**src/rtl/rx_byte_framer.sv**
```systemverilog
// RX byte framer: hunts preamble + SFD in the recovered bit stream, reads the PHR length,
// then packs PHR and PSDU bits into bytes for the RX FIFO and reports end-of-frame status.
module rx_byte_framer #(
   parameter int unsigned      WIDTH   = 8,
   parameter int unsigned      PRE_MIN = 8,
   parameter logic [WIDTH-1:0] SFD     = 8'hA7
) (
   input  logic             clk,
   input  logic             reset_n,
   input  logic             cdr_lock,
   input  logic             bit_in,
   input  logic             bit_valid,
   input  logic             fifo_full,
   output logic [WIDTH-1:0] byte_out,
   output logic             byte_valid,
   output logic [6:0]       frame_len,
   output logic             frame_done,
   output logic             frame_err,
   output logic             rx_busy
);

   localparam int unsigned ZcW = $clog2(PRE_MIN + 1);
   localparam int unsigned BcW = $clog2(WIDTH);

   localparam logic [ZcW-1:0] PreMinC = ZcW'(PRE_MIN);
   localparam logic [ZcW-1:0] ZcOne   = ZcW'(1);
   localparam logic [BcW-1:0] BitLast = BcW'(WIDTH - 1);
   localparam logic [BcW-1:0] BitOne  = BcW'(1);

   typedef enum logic [2:0] {
      StIdle,
      StHunt,
      StSfd,
      StPhr,
      StPsdu
   } state_e;

   state_e           state_q, state_d;
   logic [WIDTH-1:0] sr_q, sr_d;
   logic [ZcW-1:0]   zero_cnt_q, zero_cnt_d;
   logic [BcW-1:0]   bit_cnt_q, bit_cnt_d;
   logic [6:0]       byte_cnt_q, byte_cnt_d;
   logic             ovf_q, ovf_d;
   logic [6:0]       frame_len_q, frame_len_d;
   logic [WIDTH-1:0] byte_out_q, byte_out_d;
   logic             byte_valid_q, byte_valid_d;
   logic             frame_done_q, frame_done_d;
   logic             frame_err_q, frame_err_d;

   logic             bit_take;
   logic             byte_cmpl;
   logic [WIDTH-1:0] sr_shift;

   // A lock drop wins over a coincident bit strobe: the bit is neither shifted nor counted.
   assign bit_take  = bit_valid & cdr_lock;
   assign sr_shift  = {bit_in, sr_q[WIDTH-1:1]};
   assign byte_cmpl = bit_take && (bit_cnt_q == BitLast);

   always_comb begin
      state_d      = state_q;
      sr_d         = sr_q;
      zero_cnt_d   = zero_cnt_q;
      bit_cnt_d    = bit_cnt_q;
      byte_cnt_d   = byte_cnt_q;
      ovf_d        = ovf_q;
      frame_len_d  = frame_len_q;
      byte_out_d   = byte_out_q;
      byte_valid_d = 1'b0;
      frame_done_d = 1'b0;
      frame_err_d  = 1'b0;

      if (bit_take) begin
         sr_d = sr_shift;
      end

      case (state_q)
         StIdle: begin
            if (cdr_lock) begin
               state_d    = StHunt;
               zero_cnt_d = '0;
            end
         end

         StHunt: begin
            if (!cdr_lock) begin
               state_d = StIdle;
            end else if (bit_valid) begin
               if (!bit_in) begin
                  if (zero_cnt_q < PreMinC) begin
                     zero_cnt_d = zero_cnt_q + ZcOne;
                  end
               end else if (zero_cnt_q >= PreMinC) begin
                  state_d   = StSfd;
                  bit_cnt_d = BitOne;
               end else begin
                  zero_cnt_d = '0;
               end
            end
         end

         StSfd: begin
            if (bit_take) begin
               bit_cnt_d = bit_cnt_q + BitOne;
               if (byte_cmpl) begin
                  bit_cnt_d = '0;
                  if (sr_shift == SFD) begin
                     state_d = StPhr;
                  end else begin
                     state_d    = StHunt;
                     zero_cnt_d = '0;
                  end
               end
            end
         end

         StPhr: begin
            if (bit_take) begin
               bit_cnt_d = bit_cnt_q + BitOne;
               if (byte_cmpl) begin
                  bit_cnt_d   = '0;
                  frame_len_d = sr_shift[6:0];
                  if (sr_shift[6:0] == 7'd0) begin
                     frame_done_d = 1'b1;
                     frame_err_d  = 1'b1;
                     state_d      = StHunt;
                     zero_cnt_d   = '0;
                  end else begin
                     if (!fifo_full) begin
                        byte_valid_d = 1'b1;
                        byte_out_d   = sr_shift;
                     end else begin
                        ovf_d = 1'b1;
                     end
                     byte_cnt_d = '0;
                     state_d    = StPsdu;
                  end
               end
            end
         end

         StPsdu: begin
            if (bit_take) begin
               bit_cnt_d = bit_cnt_q + BitOne;
               if (byte_cmpl) begin
                  bit_cnt_d  = '0;
                  byte_cnt_d = byte_cnt_q + 7'd1;
                  if (!fifo_full) begin
                     byte_valid_d = 1'b1;
                     byte_out_d   = sr_shift;
                  end else begin
                     ovf_d = 1'b1;
                  end
                  // Overflow on the final byte itself still marks the frame bad.
                  if (byte_cnt_q + 7'd1 == frame_len_q) begin
                     frame_done_d = 1'b1;
                     frame_err_d  = ovf_q | fifo_full;
                     ovf_d        = 1'b0;
                     byte_cnt_d   = '0;
                     state_d      = StHunt;
                     zero_cnt_d   = '0;
                  end
               end
            end
         end

         default: begin
            state_d = StIdle;
         end
      endcase

      // Lock loss inside a frame aborts it; any partial byte is discarded.
      if (!cdr_lock && (state_q == StSfd || state_q == StPhr || state_q == StPsdu)) begin
         frame_done_d = 1'b1;
         frame_err_d  = 1'b1;
         state_d      = StIdle;
         ovf_d        = 1'b0;
         bit_cnt_d    = '0;
         byte_cnt_d   = '0;
      end
   end

   always_ff @(posedge clk or negedge reset_n) begin
      if (!reset_n) begin
         state_q      <= StIdle;
         sr_q         <= '0;
         zero_cnt_q   <= '0;
         bit_cnt_q    <= '0;
         byte_cnt_q   <= '0;
         ovf_q        <= 1'b0;
         frame_len_q  <= '0;
         byte_out_q   <= '0;
         byte_valid_q <= 1'b0;
         frame_done_q <= 1'b0;
         frame_err_q  <= 1'b0;
      end else begin
         state_q      <= state_d;
         sr_q         <= sr_d;
         zero_cnt_q   <= zero_cnt_d;
         bit_cnt_q    <= bit_cnt_d;
         byte_cnt_q   <= byte_cnt_d;
         ovf_q        <= ovf_d;
         frame_len_q  <= frame_len_d;
         byte_out_q   <= byte_out_d;
         byte_valid_q <= byte_valid_d;
         frame_done_q <= frame_done_d;
         frame_err_q  <= frame_err_d;
      end
   end

   assign byte_out   = byte_out_q;
   assign byte_valid = byte_valid_q;
   assign frame_len  = frame_len_q;
   assign frame_done = frame_done_q;
   assign frame_err  = frame_err_q;
   assign rx_busy    = (state_q == StPhr) || (state_q == StPsdu);

endmodule

```
**config.mk**
```make
export PLATFORM = asap7
export DESIGN_NAME = rx_byte_framer
export DESIGN_NICKNAME = d
export VERILOG_FILES = /design/src/rtl/rx_byte_framer.sv
export SDC_FILE = /design/constraint.sdc
export NUM_CORES = 1
export LEC_CHECK = 0
export ABC_AREA = 0
export BUFFER_PORTS_ARGS = -buffer_cell BUFx2_ASAP7_75t_R
export CORE_MARGIN = 0.5
export CORE_UTILIZATION = 40
export CORNER = BC
export CTS_CLUSTER_SIZE = 12
export DETAILED_ROUTE_END_ITERATION = 12
export GPL_ROUTABILITY_DRIVEN = 0
export PLACE_DENSITY_LB_ADDON = 0.12
export REMOVE_ABC_BUFFERS = 1
export SYNTH_ARGS = -nofsm -noshare
export SYNTH_HDL_FRONTEND = slang
export SYNTH_SLANG_ARGS = --single-unit
```
**constraint.sdc**
```tcl
# times in ps, capacitances in fF
create_clock -name clk -period 466 [get_ports clk]
set_clock_uncertainty 20 [all_clocks]
set_input_delay 93.2 -clock clk [delete_from_list [all_inputs] [get_ports clk]]
set_output_delay 93.2 -clock clk [all_outputs]
set_load 2 [all_outputs]
```
**asap7_excerpts/config.mk**
```make
# Some lines of asap7/config.mk
# The design's config.mk overrides what is set with ?=.
export DONT_USE_CELLS          = *x1p*_ASAP7* *xp*_ASAP7*
export DONT_USE_CELLS          += SDF* ICG*
export IO_PLACER_H             ?= M4
export IO_PLACER_V             ?= M5
export PLACE_DENSITY ?= 0.60
export MIN_ROUTING_LAYER       ?= M2
export MIN_CLK_ROUTING_LAYER   ?= M4
export MAX_ROUTING_LAYER       ?= M7
```
**asap7_excerpts/tech.lef**
```lef
# Some lines of asap7/lef/asap7_tech_1x_201209.lef
LAYER M2
  TYPE ROUTING ;
  DIRECTION HORIZONTAL ;
  WIDTH 0.018 ;
  PITCH 0.045 0.036 ;
END M2
LAYER M3
  TYPE ROUTING ;
  DIRECTION VERTICAL ;
  PITCH 0.036 ;
  WIDTH 0.018 ;
END M3
LAYER M4
  TYPE ROUTING ;
  DIRECTION HORIZONTAL ;
  PITCH 0.048 ;
  WIDTH 0.024 ;
END M4
LAYER M5
  TYPE ROUTING ;
  DIRECTION VERTICAL ;
  PITCH 0.048 ;
  WIDTH 0.024 ;
END M5
LAYER M6
  TYPE ROUTING ;
  DIRECTION HORIZONTAL ;
  PITCH 0.064 ;
  WIDTH 0.032 ;
END M6
LAYER M7
  TYPE ROUTING ;
  DIRECTION VERTICAL ;
  PITCH 0.064 ;
  WIDTH 0.032 ;
  TYPE ROUTING ;
  DIRECTION VERTICAL ;
END M7
# Some lines of asap7/lef/asap7sc7p5t_28_R_1x_220121a.lef
SITE asap7sc7p5t
  CLASS CORE ;
  SIZE 0.054 BY 0.270 ;
END asap7sc7p5t
```
**asap7_excerpts/setRC.tcl**
```tcl
# Some lines of asap7/setRC.tcl
# Resistance in kohm and capacitance in fF, per um of wire. Final timing uses extracted values instead.
set_layer_rc -layer M2 -resistance 4.62311E-02 -capacitance 1.84542E-01
set_layer_rc -layer M3 -resistance 3.63251E-02 -capacitance 1.53955E-01
set_layer_rc -layer M4 -resistance 2.03083E-02 -capacitance 1.89434E-01
set_layer_rc -layer M5 -resistance 1.93005E-02 -capacitance 1.71593E-01
set_layer_rc -layer M6 -resistance 1.18619E-02 -capacitance 1.76146E-01
set_layer_rc -layer M7 -resistance 1.25311E-02 -capacitance 1.47030E-01
set_wire_rc -signal -resistance 3.23151E-02 -capacitance 1.73323E-01
set_wire_rc -clock -resistance 5.13971E-02 -capacitance 1.44549E-01
```
**asap7_excerpts/cells.lib**
```liberty
/* An excerpt, not the whole library; the values are those that the flow read. Cells: for some kinds
   of gate, the type with the most instances after synthesis of the first run. Some cells of the
   worst setup path after layout of the first run are included. Some of that path's arcs have their
   delay table, in full. All files have the units and conditions of the first. Other cells,
   attributes and tables are omitted. */
/* asap7/lib/NLDM/asap7sc7p5t_AO_RVT_FF_nldm_211120.lib.gz */
library (asap7sc7p5t_AO_RVT_FF_nldm_211120) {
  delay_model : table_lookup;
  capacitive_load_unit (1,ff);
  leakage_power_unit : "1pW";
  time_unit : "1ps";
  voltage_unit : "1V";
  input_threshold_pct_fall : 50;
  input_threshold_pct_rise : 50;
  nom_temperature : 0;
  nom_voltage : 0.77;
  output_threshold_pct_fall : 50;
  output_threshold_pct_rise : 50;
  slew_lower_threshold_pct_fall : 10;
  slew_lower_threshold_pct_rise : 10;
  slew_upper_threshold_pct_fall : 90;
  slew_upper_threshold_pct_rise : 90;
  operating_conditions (PVT_0P77V_0C) {
    process : 1;
    temperature : 0;
    voltage : 0.77;
  }
  cell (AO21x1_ASAP7_75t_R) {
    area : 0.08748;
    leakage_power () {
      value : 82.0151;
    }
    pin (Y) {
      direction : output;
      function : "(A1 * A2) + (B)";
    }
    pin (A1) {
      direction : input;
      capacitance : 0.620008;
    }
    pin (A2) {
      direction : input;
      capacitance : 0.634173;
    }
    pin (B) {
      direction : input;
      capacitance : 0.634463;
    }
  }
}
/* asap7/lib/NLDM/asap7sc7p5t_INVBUF_RVT_FF_nldm_220122.lib.gz */
library (asap7sc7p5t_INVBUF_RVT_FF_nldm_211120) {
  cell (INVx1_ASAP7_75t_R) {
    area : 0.04374;
    leakage_power () {
      value : 32.6162;
    }
    pin (Y) {
      direction : output;
      function : "!A";
    }
    pin (A) {
      direction : input;
      capacitance : 0.683716;
    }
  }
}
/* asap7/lib/NLDM/asap7sc7p5t_OA_RVT_FF_nldm_211120.lib.gz */
library (asap7sc7p5t_OA_RVT_FF_nldm_211120) {
  cell (OA21x2_ASAP7_75t_R) {
    area : 0.10206;
    leakage_power () {
      value : 118.393;
    }
    pin (Y) {
      direction : output;
      function : "(A1 * B) + (A2 * B)";
    }
    pin (A1) {
      direction : input;
      capacitance : 0.618357;
    }
    pin (A2) {
      direction : input;
      capacitance : 0.64849;
    }
    pin (B) {
      direction : input;
      capacitance : 0.636321;
    }
  }
}
/* asap7/lib/NLDM/asap7sc7p5t_SIMPLE_RVT_FF_nldm_211120.lib.gz */
library (asap7sc7p5t_SIMPLE_RVT_FF_nldm_250407) {
  lu_table_template (delay_template_7x7) {
    variable_1 : input_net_transition;
    variable_2 : total_output_net_capacitance;
  }
  cell (AND2x2_ASAP7_75t_R) {
    area : 0.08748;
    pin (Y) {
      direction : output;
      function : "(A * B)";
      timing () {
        related_pin : "B";
        timing_sense : positive_unate;
        timing_type : combinational;
        cell_rise (delay_template_7x7) {
          index_1 ("5, 10, 20, 40, 80, 160, 320");
          index_2 ("1.44, 2.88, 5.76, 11.52, 23.04, 46.08, 92.16");
          values ( \
            "14.5526, 17.064, 21.3821, 29.3052, 44.6323, 75.0805, 135.871", \
            "16.0074, 18.5079, 22.8394, 30.7643, 46.0984, 76.553, 137.348", \
            "18.674, 21.1732, 25.5252, 33.439, 48.7714, 79.2408, 140.036", \
            "22.2, 24.7497, 29.1523, 37.1895, 52.5519, 83.0027, 143.811", \
            "26.787, 29.3834, 33.8191, 41.8233, 57.2419, 87.7866, 148.593", \
            "32.2677, 35.0826, 39.6322, 47.6557, 62.9111, 93.4601, 154.605", \
            "38.3376, 41.5458, 46.4652, 54.6509, 69.957, 100.328, 161.188" \
          );
        }
      }
    }
    pin (A) {
      direction : input;
      capacitance : 0.565527;
    }
    pin (B) {
      direction : input;
      capacitance : 0.577011;
    }
  }
  cell (NAND2x1_ASAP7_75t_R) {
    area : 0.08748;
    cell_leakage_power : 73.0228;
    leakage_power () {
      value : 73.0228;
    }
    pin (Y) {
      direction : output;
      function : "(!A) + (!B)";
    }
    pin (A) {
      direction : input;
      capacitance : 1.07898;
    }
    pin (B) {
      direction : input;
      capacitance : 1.08055;
    }
  }
  cell (OR2x2_ASAP7_75t_R) {
    area : 0.08748;
    pin (Y) {
      direction : output;
      function : "(A) + (B)";
      timing () {
        related_pin : "B";
        timing_sense : positive_unate;
        timing_type : combinational;
        cell_rise (delay_template_7x7) {
          index_1 ("5, 10, 20, 40, 80, 160, 320");
          index_2 ("1.44, 2.88, 5.76, 11.52, 23.04, 46.08, 92.16");
          values ( \
            "13.5232, 15.8733, 20.0137, 27.7897, 43.0677, 73.4896, 134.273", \
            "15.043, 17.3886, 21.5341, 29.3215, 44.5975, 75.0388, 135.819", \
            "17.8193, 20.1622, 24.3099, 32.0981, 47.3896, 77.8063, 138.588", \
            "21.6832, 24.0893, 28.3038, 36.1642, 51.4196, 81.8846, 142.66", \
            "26.7702, 29.2902, 33.576, 41.4152, 56.7025, 87.1543, 147.935", \
            "33.2783, 36.071, 40.5396, 48.4281, 63.6392, 94.0728, 154.962", \
            "41.3801, 44.5787, 49.4787, 57.5926, 72.8219, 103.213, 164.019" \
          );
        }
      }
    }
    pin (A) {
      direction : input;
      capacitance : 0.574119;
    }
    pin (B) {
      direction : input;
      capacitance : 0.572042;
    }
  }
}
/* asap7/lib/NLDM/asap7sc7p5t_SEQ_RVT_FF_nldm_220123.lib */
library (asap7sc7p5t_SEQ_RVT_FF_nldm_220123) {
  lu_table_template (delay_template_7x7) {
    variable_1 : input_net_transition;
    variable_2 : total_output_net_capacitance;
  }
  cell (DFFASRHQNx1_ASAP7_75t_R) {
    area : 0.37908;
    leakage_power () {
      value : 190.671;
    }
    pin (QN) {
      direction : output;
      function : "IQN";
      timing () {
        related_pin : "CLK";
        timing_sense : non_unate;
        timing_type : rising_edge;
        cell_fall (delay_template_7x7) {
          index_1 ("5, 10, 20, 40, 80, 160, 320");
          index_2 ("0.72, 1.44, 2.88, 5.76, 11.52, 23.04, 46.08");
          values ( \
            "36.5224, 40.4407, 46.7566, 56.3899, 71.9257, 99.6584, 153.253", \
            "38.0546, 41.9779, 48.2945, 57.9249, 73.4601, 101.169, 154.744", \
            "40.8568, 44.7739, 51.0991, 60.73, 76.2625, 103.966, 157.508", \
            "45.0069, 48.9207, 55.2367, 64.8754, 80.4174, 108.155, 161.747", \
            "50.5199, 54.4289, 60.7485, 70.3828, 85.9414, 113.695, 167.257", \
            "57.7569, 61.6462, 67.9493, 77.5765, 93.1119, 120.851, 174.49", \
            "66.8251, 70.6945, 76.9778, 86.5942, 102.135, 129.85, 183.41" \
          );
        }
      }
    }
    pin (CLK) {
      direction : input;
      capacitance : 0.503152;
    }
    pin (D) {
      direction : input;
      capacitance : 0.623429;
    }
    pin (RESETN) {
      direction : input;
      capacitance : 0.802909;
    }
    pin (SETN) {
      direction : input;
      capacitance : 1.16446;
    }
    ff (IQN,IQNN) {
      clear : "!SETN";
      clocked_on : "CLK";
      next_state : "!D";
      preset : "!RESETN";
    }
  }
}
```
---- The excerpt's cells in the synthesized netlist of the first run ----
cells by type
  library cell                   number  area of all instances (µm²)
  DFFASRHQNx1                    43      16.300
  INVx1                          37      1.618
  OA21x2                         27      2.756
  NAND2x1                        24      2.100
  AO21x1                         16      1.400
  AND2x2                         14      1.225
  OR2x2                          8       0.700
  types not in the excerpt (32)  129     14.624
  total                          298     40.722

---- Worst setup path after layout of the first run, arc by arc ----
With extracted wires. A load is pins plus wire; the timer also models wire resistance, so a delay can differ from the table's value at that load.
start of the path
  path type ............................... reg-to-output
  launch clock arrival .................... 42.2 ps
arc by arc
  library cell  arc        edge in and out  input wire delay (ps)  slew at the input (ps)  output load (fF)  cell delay (ps)  arrival at the output (ps)
  DFFASRHQNx1   CLK -> QN  rise -> fall     0.0                    33.4                    10.41             74.7             116.9
  NAND2x1       A -> Y     fall -> rise     2.5                    67.8                    3.04              31.5             150.9
  OR2x2         B -> Y     rise -> rise     0.1                    36.0                    5.91              27.4             178.4
  AND2x2        B -> Y     rise -> rise     0.7                    22.6                    2.05              20.1             199.2
  INVx2         A -> Y     rise -> fall     0.2                    10.6                    2.81              7.5              206.9
  BUFx2         A -> Y     fall -> fall     0.5                    9.7                     2.07              15.8             223.3
at the end point
  arrival time ............................ 223.4 ps
  data required time ...................... 352.8 ps
  slack ................................... 129.4 ps

==> run summary, run 1 <==
Mapped Cells = 298
Initial drt markers = 102
Layout cell share with drive strength beyond 1 = 31.2%
Clock H-tree levels = 2
Number of global-route vias before repair = 2608
Yosys top cell area share = 40.0%
Clock buffer depth = 2
FF-to-FF Start = state_q[0]
Critical path class = reg2out
Slew @ Worst Pin = 153 ps
Setup repair after global routing missed its margin = false
Root buf cell = BUFx2
Clk slew on worst S/H paths = 34 ps
Io pins = 25
Synth-to-Final Area Change = 11.9%
Post-Synthesis Cell Area = 40.7 um^2
Critical-path cell list = NAND2x1 > OR2x2 > AND2x2 > INVx2 > BUFx2
First-pass GRT wire length = 1280 um
GR Util M4 = 2.01%
CP peak stage delay = 75 ps
IO buf count = 24
Relative slew slack = 52.3%
GRT Residual Overflow = 0
Most instantiated library cell after synthesis = DFFASRHQNx1
Die area = 123 um^2
Reg2reg setup slack = 178 ps
Lkg Pwr = 22.8 nW
Worst path slowest cell = DFFASRHQNx1
Row cnt = 37
Synth area leaders = DFFASRHQNx1 (40%), OA21x2 (6.8%), NAND2x1 (5.2%), INVx1 (4.0%), AO21x1 (3.4%)
CTS tree = built
Post-CTS sizing = 0
Setup crit end kind = primary output
R2R Path End = byte_out[3]
Gr usage total = 8.12%
HPWL after detailed placement = 562 um
Clock sink total = 43
Worst min-delay path category = reg2reg
Setup crit start kind = register
CP top delay family = simple AND/OR/NAND/NOR gates
Setup crit end = rx_busy
Layout Cells excl Fill = 427
Sequential area share after synthesis = 40.0%
Worst Setup SP = state_q[0]
Die width = 11.1 um
Chip height = 11.1 um
Top FF cell, synth = DFFASRHQNx1
Cts bufs inserted = 5
Initial Utilization = 40.6%
Largest net degree at the start of global routing = 44
Peak supply drop = 0.00335 V
Count of final max-slew check failures = 0
Critical path peak fanout = 12
Final setup viols = 0
Synth Register Bits = 43
Post-CTS Setup Bufs = 0
Ant diodes = 0
YS warnings = 1
Ys async rst share = 100%
Routed wire length = 780 um
GR peak layer = M2
CORE AREA = 100 um^2
Routing usage on M2 = 19.6%
Cell taking the most area after synthesis = DFFASRHQNx1
Commonest cells in the netlist = DFFASRHQNx1 (43), INVx1 (37), OA21x2 (27)
Period utilisation layout = 72.2%
Final Hold Viols = 0
Wire length per cell = 1.83 um
Worst r2r path cells = 7
Cell count after placement = 419
PD cells = 13200 nW/um^2
M3 Resource Use GR = 16.2%
Status = finished clean
Crit path depth = 5
Setup TNS = 0 ps
Critical path arrival = 223 ps
Minimum clock period = 337 ps
Hold-fix buffers at CTS = 0
Synth Area per Inst = 0.137 um^2
Max-cap check violation count = 0
Worst Path Required = 353 ps
Worst skew pair latency = 43 ps
1st-pass router iterations = 3
Netlist cell types = 39
Via count = 2864
Antenna-violating nets left = 0
CP bufs+invs = 2
Nets = 358
DRC = 0
Fmax = 2.97 GHz
Vias/cell = 6.71
-- registers in the layout, indices dropped and copies added, names as in the netlist --
register	cells
byte_out	8
byte_cnt_q	7
frame_len	7
sr_q	7
zero_cnt_q	4
bit_cnt_q	3
state_q	3
byte_valid	1
frame_done	1
frame_err	1
ovf_q	1
-- stage by stage --
| stage | util [%] | area, um^2 | hold WS (ps) | worst slack (ps) | power [mW] |
|---|---|---|---|---|---|
| 2_1_floorplan | - | 40.8 | 23.9 | 182 | 0.474 |
| 3_3_place_gp | 44.6 | 44.7 | 27.8 | 136 | 0.530 |
| 3_5_place_dp | 44.6 | 44.7 | 26.5 | 134 | 0.530 |
| 4_1_cts | 45.4 | 45.5 | 27.5 | 131 | 0.602 |
| 5_1_grt | 45.4 | 45.5 | 28.9 | 123 | 0.625 |
| 6_report | 45.4 | 45.5 | 27.8 | 129 | 0.603 |
-- cell type report --
class / instances / area (um^2)
clock inverters: 3 / 0.481
well taps: 74 / 2.16
clock buffers: 5 / 0.365
tie cells: 43 / 1.88
multi-input cells: 196 / 20.9
inverters: 39 / 1.74
repair buffers: 24 / 1.75
flip-flops and latches: 43 / 16.3
fillers: 527 / 54.8
-- logic make-up after synthesis --
kind of cell,count (synthesis),synth area share (%)
AOI/OAI and AO/OA,81,22.8
xor gates and xnor gates,9,3.58
buffers and inverters,58,8.59
DFF,43,40.0
other,1,0.107
and+or+nand+nor,106,24.9
-- layout by cell type (no fill, tap or decap), drive strengths merged, types with 3 or more instances in the layout --
master and count:
NAND2 24, AND4 4, TIEHI 43, AO31 3, INV 41, AO21 17, OR4 7, BUF 29
OR3 14, XNOR2 7, AO32 10, OR5 3, AND5 3, AND2 14, DFFASRHQN 43, OAI21 7
OA21 27, NOR3 4, NOR2 13, OR2 8, AOI21 8, AND3 11
-- per-layer routing --
metal  wire length (um)  vias up
M7                    0        -
M3                  391      145
M4                   51       24
M6                    0        0
M5                   15        0
M1                    -     1084
M2                  322     1611
-- how the worst min path moves through the flow --
stage                     endpoint  startpoint  slack [ps]  cells past startpoint
final                      sr_q[3]     sr_q[3]          28                      1
after global routing       sr_q[3]     sr_q[3]          29                      1
after CTS                  sr_q[3]     sr_q[3]          28                      1
after detailed placement   sr_q[3]     sr_q[3]          27                      1
after global placement     sr_q[3]     sr_q[3]          28                      1
after floorplan            sr_q[3]     sr_q[3]          24                      1
-- report_power, final --
| group | total [mW] | leakage, nW | internal [mW] | switching (mW) |
|---|---|---|---|---|
| clock network | 0.0738 | 0.426 | 0.0199 | 0.0539 |
| registers | 0.209 | 4.71 | 0.160 | 0.0486 |
| logic | 0.320 | 17.7 | 0.157 | 0.163 |
No activity file was read; power rests on OpenSTA's default activity.
==> run 2, diff against run 1 <==
clock period = 345 ps   (was 466 ps; I/O delays follow)
==> run summary, run 2 (synthesized netlist as in run 1, its figures left out) <==
Clock H-tree levels = 2
Critical path arrival = 219 ps
CTS tree = built
Critical path class = reg2out
Period utilisation layout = 89.2%
Critical path peak fanout = 12
Row cnt = 37
Clk slew on worst S/H paths = 34 ps
Worst skew pair latency = 43 ps
Root buf cell = BUFx2
Slew @ Worst Pin = 144 ps
Via count = 2828
GRT Residual Overflow = 0
Io pins = 25
Setup crit start kind = register
Largest net degree at the start of global routing = 44
Initial Utilization = 40.6%
Die area = 123 um^2
Wire length per cell = 1.77 um
Max-cap check violation count = 0
Worst Path Required = 256 ps
Chip height = 11.1 um
Initial drt markers = 117
Clock buffer depth = 2
Minimum clock period = 308 ps
Nets = 360
DRC = 0
Worst min-delay path category = in2async
Ant diodes = 0
Status = finished clean
IO buf count = 24
Final setup viols = 0
HPWL after detailed placement = 545 um
Routed wire length = 758 um
PD cells = 17800 nW/um^2
Count of final max-slew check failures = 0
Final Hold Viols = 0
First-pass GRT wire length = 1230 um
Gr usage total = 7.87%
Setup repair after global routing missed its margin = false
Worst hold slack = 26.6 ps
Setup TNS = 0 ps
Largest register FFs = 8
Synth-to-Final Area Change = 12.3%
Placed instance area = 44.9 um^2
Fmax = 3.25 GHz
Die width = 11.1 um
Clock sink total = 43
Peak supply drop = 0.00508 V
Lkg Pwr = 23.0 nW
Hold-fix buffers at CTS = 0
CORE AREA = 100 um^2
Setup crit end kind = primary output
Cell area after layout = 45.7 um^2
Post-CTS Setup Bufs = 0
Layout cell share with drive strength beyond 1 = 31.5%
Commonest cells after routing, fill and taps aside = DFFASRHQNx1 (43), TIEHIx1 (43), INVx1 (37)
1st-pass router iterations = 3
Relative slew slack = 55.1%
Antenna-violating nets left = 0
Cts bufs inserted = 5
Util after Layout = 45.6%
Post-CTS sizing = 0
Vias/cell = 6.59
Number of global-route vias before repair = 2459
-- run 2: path summary, 6_finish.rpt --
| check | from | to | slack (ps) | cells past startpoint |
|---|---|---|---|---|
| min | reset_n | byte_valid | 27 | 1 |
| min reg2reg | sr_q[3] | sr_q[3] | 30 | 1 |
| max in group asynchronous | reset_n | zero_cnt_q[3] | 246 | 1 |
| max reg2reg | state_q[2] | byte_out[0] | 63 | 6 |
| max | state_q[0] | rx_busy | 37 | 5 |
| min in group clk | bit_in | byte_out[7] | 27 | 2 |
-- run 2: power by group --
| part | switching (mW) | leakage (nW) | internal, mW |
|---|---|---|---|
| logic | 0.220 | 17.8 | 0.212 |
| registers | 0.0636 | 4.71 | 0.216 |
| clock network | 0.0727 | 0.426 | 0.0268 |
-- run 2: final cells by class --
type / count / area, um^2
well taps: 74 / 2.16
fillers: 558 / 54.6
flip-flops and latches: 43 / 16.3
repair buffers: 26 / 1.92
multi-input cells: 196 / 20.9
tie cells: 43 / 1.88
clock buffers: 5 / 0.365
inverters: 39 / 1.74
clock inverters: 3 / 0.481
-- run 2: metal layers --
layer	routed length [um]	GRT usage, %	part of all wire, %
M4	50	1.81	6.6
M2	323	20.4	43
M7	0	0	0
M3	367	14.6	48
M6	0	0	0
M5	15	1.91	2.0
-- run 2: through the flow --
| step | worst slack, ps | power [mW] | std cells |
|---|---|---|---|
| floorplan | 85.0 | 0.640 | 321 |
| global placement | 71.0 | 0.716 | 421 |
| detailed placement | 66.4 | 0.714 | 421 |
| CTS | 37.4 | 0.813 | 429 |
| global route | 28.9 | 0.844 | 429 |
| finish | 37.3 | 0.812 | 429 |
-- run 2: worst max-delay path: stages (launching register included) --
cell         delay (ps)
DFFASRHQNx1          74
NAND2x1              31
OR2x2                27
AND2x2               20
INVx2                 6
BUFx2                16
==> run 3, diff against run 2 <==
ABC_AREA = 1   (was 0)
==> run summary, run 3 <==
Status = finished clean
Routed wire length = 770 um
Gr usage total = 7.46%
Number of global-route vias before repair = 2662
Initial Utilization = 41.3%
Sequential area share after synthesis = 36.9%
Combinational Power Share = 54.6%
Vias/cell = 6.06
Post-CTS sizing = 0
Final setup viols = 0
CORE AREA = 107 um^2
HPWL after detailed placement = 594 um
Netlist cell types = 34
First-pass GRT wire length = 1280 um
Mapped Cells = 335
Die area = 133 um^2
Most common cell after layout, fill and taps aside = INVx1
Minimum clock period = 308 ps
Clock sink total = 43
R2R Path End = byte_cnt_q[4]
Setup TNS = 0 ps
Clock power share = 13.5%
Layout Cells excl Fill = 476
Synth area leaders = DFFASRHQNx1 (37%), NAND2x1 (7.9%), NOR2x1 (7.9%), OAI21x1 (7.9%), AO21x1 (5.9%)
Top FF cell, synth = DFFASRHQNx1
Slew @ Worst Pin = 145 ps
Commonest cells in the netlist = INVx1 (46), DFFASRHQNx1 (43), NAND2x1 (40), NOR2x1 (40)
Ant diodes = 0
Largest register FFs = 8
Ys async rst share = 100%
CTS tree = built
Critical path arrival = 219 ps
Period utilisation layout = 89.4%
Lkg Pwr = 26.0 nW
Root buf cell = BUFx2
Largest net degree at the start of global routing = 44
Synth-to-Final Area Change = 12.5%
Clock H-tree levels = 2
IO buf count = 24
Worst path slowest cell = DFFASRHQNx1
Worst Setup SP = state_q[2]
Fillers = 592
Initial drt markers = 31
Row cnt = 38
Io pins = 25
YS warnings = 1
Count of final max-slew check failures = 0
Antenna-violating nets left = 0
Net switching power figure = 0.361 mW
Chip height = 11.5 um
Via count = 2885
PD cells = 14900 nW/um^2
Setup crit start kind = register
Cts bufs inserted = 5
Peak supply drop = 0.00359 V
1st-pass router iterations = 2
Post-CTS Setup Bufs = 0
Clock buffer depth = 2
Critical-path cell list = INVx3 > AND3x1 > INVx3 > NAND2x2 > BUFx2
Util after Layout = 46.5%
Yosys top cell area share = 36.9%
Cell taking the most area after synthesis = DFFASRHQNx1
Relative slew slack = 54.6%
Worst r2r path cells = 9
Setup crit end = rx_busy
Cell count after placement = 468
Most instantiated library cell after synthesis = INVx1
Clk slew on worst S/H paths = 34 ps
Die width = 11.5 um
Critical path peak fanout = 6
PnR worst setup slack = 36.6 ps
Worst Path Required = 256 ps
Critical path class = reg2out
Worst hold slack = 20.6 ps
Switching Fraction = 48.9%
Worst min-delay path category = in2reg
Setup crit end kind = primary output
Max-cap check violation count = 0
CP peak stage delay = 61 ps
Worst skew pair latency = 43 ps
Post-Synthesis Cell Area = 44.2 um^2
Internal Power = 0.378 mW
FF-to-FF Start = byte_cnt_q[0]
Pre-CTS WS = 53.6 ps
Nets = 405
Wire length per cell = 1.62 um
Fmax = 3.24 GHz
Commonest cells after routing, fill and taps aside = INVx1 (46), DFFASRHQNx1 (43), TIEHIx1 (43)
GRT Residual Overflow = 0
CP dominant cell by count = INVx3
Setup repair after global routing missed its margin = false
DRC = 0
Synth Area per Inst = 0.132 um^2
Hold-fix buffers at CTS = 0
Reg2reg setup slack = 58 ps
Sequential group share of total power = 31.9%
Synth Register Bits = 43
Final Hold Viols = 0
Layout cell share with drive strength beyond 1 = 19.5%
[run 3: how the worst min path moves through the flow]
stage	slack [ps]	startpoint	endpoint	depth (start not counted)
4_1_cts	20	bit_in	byte_out[7]	2
2_1_floorplan	21	byte_cnt_q[3]	byte_cnt_q[3]	1
3_3_place_gp	22	byte_cnt_q[3]	byte_cnt_q[3]	1
6_report	21	bit_in	byte_out[7]	2
3_5_place_dp	23	byte_cnt_q[3]	byte_cnt_q[3]	1
5_1_grt	18	bit_in	byte_out[7]	2
[run 3: cell families (layout without fill, tap and decap cells)]
kind of cell | count (synthesis) | in the layout | synth area share (%)
AO/OA/AOI/OAI | 80 | 80 | 19.5
XOR/XNOR | 7 | 7 | 2.57
buffers and inverters | 62 | 85 | 7.65
flip-flops | 43 | 43 | 36.9
other | 1 | 43 | 0.0989
AND/OR/NAND/NOR | 142 | 142 | 33.3
[run 3: critical path, delay by kind of cell, from the launching register on]
kind	cells	cell delay, ps
buffers and inverters	3	49
and+or+nand+nor	2	62
DFF	1	61
[run 3: metal layers]
metal | track usage (%) | up-vias | wire length [um]
M5 | 1.55 | 0 | 16
M7 | 0 | - | 0
M3 | 15.3 | 103 | 394
M6 | 0 | 0 | 0
M1 | - | 1151 | -
M4 | 1.86 | 20 | 45
M2 | 17.6 | 1611 | 313
[run 3: per-stage QoR]
step                      total power, mW  instance area, um^2
after CTS                           0.744                 49.7
after detailed placement            0.645                 49.1
after global placement              0.646                 49.1
final                               0.739                 49.7
after floorplan                     0.589                 45.1
after global routing                0.769                 49.7
[run 3: layout make-up]
type / count / area (um^2) / share of cell area [%]
Clock buffer: 5 / 0.365 / 0.733
Clock inverter: 3 / 0.277 / 0.557
Inverter: 53 / 2.46 / 4.95
Multi-Input combinational cell: 229 / 24.5 / 49.2
Sequential cell: 43 / 16.3 / 32.8
Tap cell: 76 / 2.22 / 4.46
Tie cell: 43 / 1.88 / 3.78
Timing Repair Buffer: 24 / 1.75 / 3.52
[run 3: power by group through the flow]
stage / Combinational [mW] / Clock [mW] / Sequential [mW]
2_1_floorplan: 0.353 / 0 / 0.235
3_3_place_gp: 0.405 / 0 / 0.241
3_5_place_dp: 0.404 / 0 / 0.240
4_1_cts: 0.406 / 0.102 / 0.236
5_1_grt: 0.424 / 0.106 / 0.239
6_report: 0.403 / 0.0997 / 0.236
